==> config.mk <==
export PLATFORM = ihp-sg13g2
export DESIGN_NAME = complex_mult_seq
export DESIGN_NICKNAME = d
export VERILOG_FILES = /design/src/rtl/cmult_pkg.sv /design/src/rtl/cmult_mul32.sv /design/src/rtl/complex_mult_seq.sv
export SDC_FILE = /design/constraint.sdc
export NUM_CORES = 2
export LEC_CHECK = 0
export ABC_CLOCK_PERIOD_IN_PS = 11150
export BUFFER_PORTS_ARGS = -buffer_cell sg13g2_buf_4
export CAP_MARGIN = 20
export CORE_ASPECT_RATIO = 2
export CORE_MARGIN = 20
export CORE_UTILIZATION = 60
export CTS_CLUSTER_SIZE = 7
export DETAILED_ROUTE_END_ITERATION = 16
export PLACE_DENSITY = 0.77
export SLEW_MARGIN = 25
export SYNTH_ARGS = -nofsm -noshare
export SYNTH_HDL_FRONTEND = slang
export SYNTH_SLANG_ARGS = --single-unit
==> constraint.sdc <==
create_clock -name clk -period 11.15 [get_ports clk]
set_clock_uncertainty 0.15 [all_clocks]
set_input_delay 0.5575 -clock clk [delete_from_list [all_inputs] [get_ports clk]]
set_output_delay 0.5575 -clock clk [all_outputs]
set_load 0.02 [all_outputs]
==> src/rtl/cmult_pkg.sv <==
// Shared widths, result field offsets and FSM encoding for the sequential complex multiplier.
package cmult_pkg;

    localparam int W      = 32;
    localparam int RES_W  = 4*W + 2;
    localparam int RE_LSB = 2*W + 1;
    localparam int IM_MSB = 2*W;

    typedef logic [2:0] state_t;

    localparam state_t IDLE = 3'd0;
    localparam state_t MUL0 = 3'd1;
    localparam state_t MUL1 = 3'd2;
    localparam state_t MUL2 = 3'd3;
    localparam state_t MUL3 = 3'd4;

endpackage

==> src/rtl/cmult_mul32.sv <==
// Purpose: signed W x W -> 2W full-precision multiplier, shared across all four partial products.
// Latency: purely combinational.
// Backpressure: none; the caller sequences operands.
module cmult_mul32
    import cmult_pkg::*;
(
    input  logic signed [W-1:0]   a_i,
    input  logic signed [W-1:0]   b_i,
    output logic signed [2*W-1:0] p_o
);

    assign p_o = a_i * b_i;

endmodule

==> src/rtl/complex_mult_seq.sv <==
// Purpose: handshaked complex multiplier; one shared multiplier walks ar*br, ai*bi, ar*bi, ai*br.
// Latency: accept edge to out_valid is 4 edges; out_valid and result last exactly one cycle.
// Backpressure: none; in_valid is ignored while busy, and accepted again in the out_valid cycle.
module complex_mult_seq
    import cmult_pkg::*;
(
    input  logic               clk,
    input  logic               rst_n,
    input  logic               in_valid,
    input  logic [2*W-1:0]     operand1,
    input  logic [2*W-1:0]     operand2,
    output logic               busy,
    output logic               out_valid,
    output logic [RES_W-1:0]   result
);

    state_t                 state_q, state_d;
    logic signed [W-1:0]    ar_q, ai_q, br_q, bi_q;
    logic signed [W-1:0]    mul_a, mul_b;
    logic signed [2*W-1:0]  prod;
    logic signed [2*W:0]    prod_x;
    logic signed [2*W:0]    acc_re_q, acc_re_d;
    logic signed [2*W:0]    acc_im_q, acc_im_d;
    logic [RES_W-1:0]       result_q, result_d;
    logic                   out_valid_q, out_valid_d;
    logic                   busy_q;
    logic                   accept;

    assign accept = (state_q == IDLE) && in_valid;

    always_comb begin
        mul_a = '0;
        mul_b = '0;
        case (state_q)
            MUL0: begin mul_a = ar_q; mul_b = br_q; end
            MUL1: begin mul_a = ai_q; mul_b = bi_q; end
            MUL2: begin mul_a = ar_q; mul_b = bi_q; end
            MUL3: begin mul_a = ai_q; mul_b = br_q; end
            default: begin mul_a = '0; mul_b = '0; end
        endcase
    end

    cmult_mul32 u_mul (
        .a_i (mul_a),
        .b_i (mul_b),
        .p_o (prod)
    );

    // Sums need one guard bit; the worst case (-2^(W-1))^2 * 2 exactly fills it.
    assign prod_x = {prod[2*W-1], prod};

    always_comb begin
        state_d     = state_q;
        acc_re_d    = acc_re_q;
        acc_im_d    = acc_im_q;
        result_d    = '0;
        out_valid_d = 1'b0;
        case (state_q)
            IDLE: if (in_valid) state_d = MUL0;
            MUL0: begin
                acc_re_d = prod_x;
                state_d  = MUL1;
            end
            MUL1: begin
                acc_re_d = acc_re_q - prod_x;
                state_d  = MUL2;
            end
            MUL2: begin
                acc_im_d = prod_x;
                state_d  = MUL3;
            end
            MUL3: begin
                result_d[RES_W-1:RE_LSB] = acc_re_q;
                result_d[IM_MSB:0]       = acc_im_q + prod_x;
                out_valid_d              = 1'b1;
                state_d                  = IDLE;
            end
            default: state_d = IDLE;
        endcase
    end

    always_ff @(posedge clk or negedge rst_n) begin
        if (!rst_n) begin
            state_q     <= IDLE;
            ar_q        <= '0;
            ai_q        <= '0;
            br_q        <= '0;
            bi_q        <= '0;
            acc_re_q    <= '0;
            acc_im_q    <= '0;
            result_q    <= '0;
            out_valid_q <= 1'b0;
            busy_q      <= 1'b0;
        end else begin
            state_q     <= state_d;
            acc_re_q    <= acc_re_d;
            acc_im_q    <= acc_im_d;
            result_q    <= result_d;
            out_valid_q <= out_valid_d;
            busy_q      <= (state_d != IDLE);
            if (accept) begin
                ar_q <= operand1[2*W-1:W];
                ai_q <= operand1[W-1:0];
                br_q <= operand2[2*W-1:W];
                bi_q <= operand2[W-1:0];
            end
        end
    end

    assign busy      = busy_q;
    assign out_valid = out_valid_q;
    assign result    = result_q;

endmodule

==> flow_summary.ini <==
[outcome]
status = complete, but fails checks
violations = max-fanout violations

[yosys]
yosys_register_bits = 392
synthesis.area_mm2 = 0.144
ys_warn_count = 1
avgSynthCellArea_um2 = 11.4
syn_nets = 12800
ys_types = 40
ys_seq_area_share_pct = 13.3
syn_inst = 12700
synth_ff_type = dfrbpq_1

[sta]
worst_slew_margin_rel_pct = 64.1
setup_violations = 0
drv_fanout = 1
finalCritPeriodShare_pct = 96.4
holdWs_ns = 0.133
period_needed_ns = 10.75
tightest_slew_ns = 0.899
rsz0062_at_grt = true
hold_viol = 0
finalMaxSlewViolations = 0
setup_ws_ns = 0.403
fmax_ghz = 0.0931

[grt]
grt-ovfl-total = 0
antenna_found_initial = 2
grt_max_degree = 9
grt_first_pass_wirelength_um = 611000
grt_pass1_vias = 77200
grtUsageTotal_pct = 18.9

[worst_setup_path]
cp.arrival_ns = 10.80
startpoint = state_q[2]
max_stage_delay_ns = 0.34
cp-end-kind = register
r2r-start = state_q[2]
crit_type = register to register
path_common_cell = o21ai_1
critPathLaunchType = register
regToRegSetupSlack_ns = 0.40
critical_path_peak_fanout = 8
required_ns = 11.20
slowest_stage = nor3_1

[clock_tree]
cts_buffers = 65
htreeDepth = 3
cts_max_path_buffers = 3
cts-root-buf = buf_16
cts.sinks = 392
clk_pin_slew_worst_paths_ns = 0.03
insertion_delay_ns = 0.34
cts_tree = done

[drt]
initialDrtViolationCount = 11000
ant_nets = 0
vias_per_cell = 7.29
routed-via-count = 92400
drt-total-wl_um = 434000
wl_per_cell_um = 34.3
dr.pass1.iters = 6
drc_errors = 0

[floorplanning]
pin_count = 263
die_h_um = 734
core_area_mm2 = 0.238
die_x_um = 387
dieArea_mm2 = 0.284
rows = 182
initial_core_util_pct = 60.6
taps = 0

[place]
port_buffers = 262
gp_congestion = 0.804
placed_cells = 12400
hpwl_um = 373000
dp_slack_ns = 0.198
dpl_cell_area_mm2 = 0.140

[final_layout]
mostFrequentLayoutCell = xnor2_1
nets = 12800
syn_to_final_growth_pct = 1.09
stdcell_area_mm2 = 0.146
fin_cells = 12700
drive_gt1_share_pct = 5.90
fill_cells = 13600
layout_common_cells = 1664 x xnor2_1, 1476 x o21ai_1, 1433 x nor2_1, 1392 x nand2_1, 1132 x buf_1

[min_path]
hp-class = register to register
hold_start = acc_im_q[9]

[run]
max_cap_violations = 0
-- Yosys cell counts (all sizes together), types with 224 or more instances --
cell,n,area share [%]
buf,1732,12
xnor2,1664,17
o21ai,1476,9.3
nor2,1450,7.3
nand2,1407,7.1
a21oi,979,6.4
xor2,593,6.0
dfrbpq,392,13
a21o,381,3.4
inv,302,1.2
nand3,278,1.7
nand2b,252,1.6
nor3,224,1.4
-- kinds of logic (layout without fill, tap and decap cells) --
| family | after synthesis | in the layout | share of synthesized area [%] |
|---|---|---|---|
| AOI/OAI and AO/OA | 3192 | 3192 | 22.0 |
| xor gates and xnor gates | 2257 | 2257 | 22.7 |
| buffers and inverters | 2034 | 2003 | 12.7 |
| DFF | 392 | 392 | 13.3 |
| muxes | 196 | 196 | 2.46 |
| other | 0 | 2 | 0 |
| and+or+nand+nor | 4631 | 4631 | 26.8 |
-- repair_timing --
item,in CTS,in global routing
endpoints found under the setup margin,0,18
hold buffers,0,0
setup buffers,0,242
resized for setup,0,119
-- layer usage --
layer	global-route usage [%]	wire, um	share of wire [%]	vias to the layer above
Metal2	47.2	190000	44	41200
Metal1	-	-	-	41900
Metal5	0.0384	4040	0.93	-
Metal4	13.7	116000	27	1039
Metal3	18.9	124000	29	8252
-- sequential cells by signal, indices dropped and copies added, names as in the netlist --
name and cells:
state_q 3, br_q 32, result 130, busy 1, bi_q 32, out_valid 1
ai_q 32, acc_re_q 65, acc_im_q 64, ar_q 32
-- final timing paths --
path | depth (start not counted) | end
hold reg to reg | 2 | acc_im_q[9]
setup reg to reg | 74 | result[63]
hold / removal | 2 | acc_im_q[9]
min in group asynchronous | 1 | result[79]
max in group asynchronous | 9 | result[115]
setup / recovery | 74 | result[63]
-- final cells by class --
cell class / count / area, um2 / share of cell area, %
sequential: 392 / 19200 / 13.2
antenna: 2 / 10.9 / 0.00746
inverter: 302 / 1680 / 1.15
clock buffer: 65 / 2950 / 2.02
timing repair buffer: 1636 / 15000 / 10.3
multi-input combinational: 10300 / 107000 / 73.4
-- worst max-delay path, delay by kind of cell (launching register included) --
family / cells / cell delay (ns)
mux: 1 / 0.14
compound gates: 34 / 3.81
buf+inv: 14 / 1.91
xor+xnor: 5 / 0.87
simple gates: 20 / 3.49
flops: 1 / 0.22
-- per-stage QoR --
step	util, %	TNS, ns
floorplan	-	0
global placement	58.8	0
detailed placement	58.8	0
CTS	60.0	0
global route	61.2	-0.342
finish	61.2	0
Power is not shown: default switching activity piles up to over one toggle a cycle in this logic, so the estimate is an artifact.
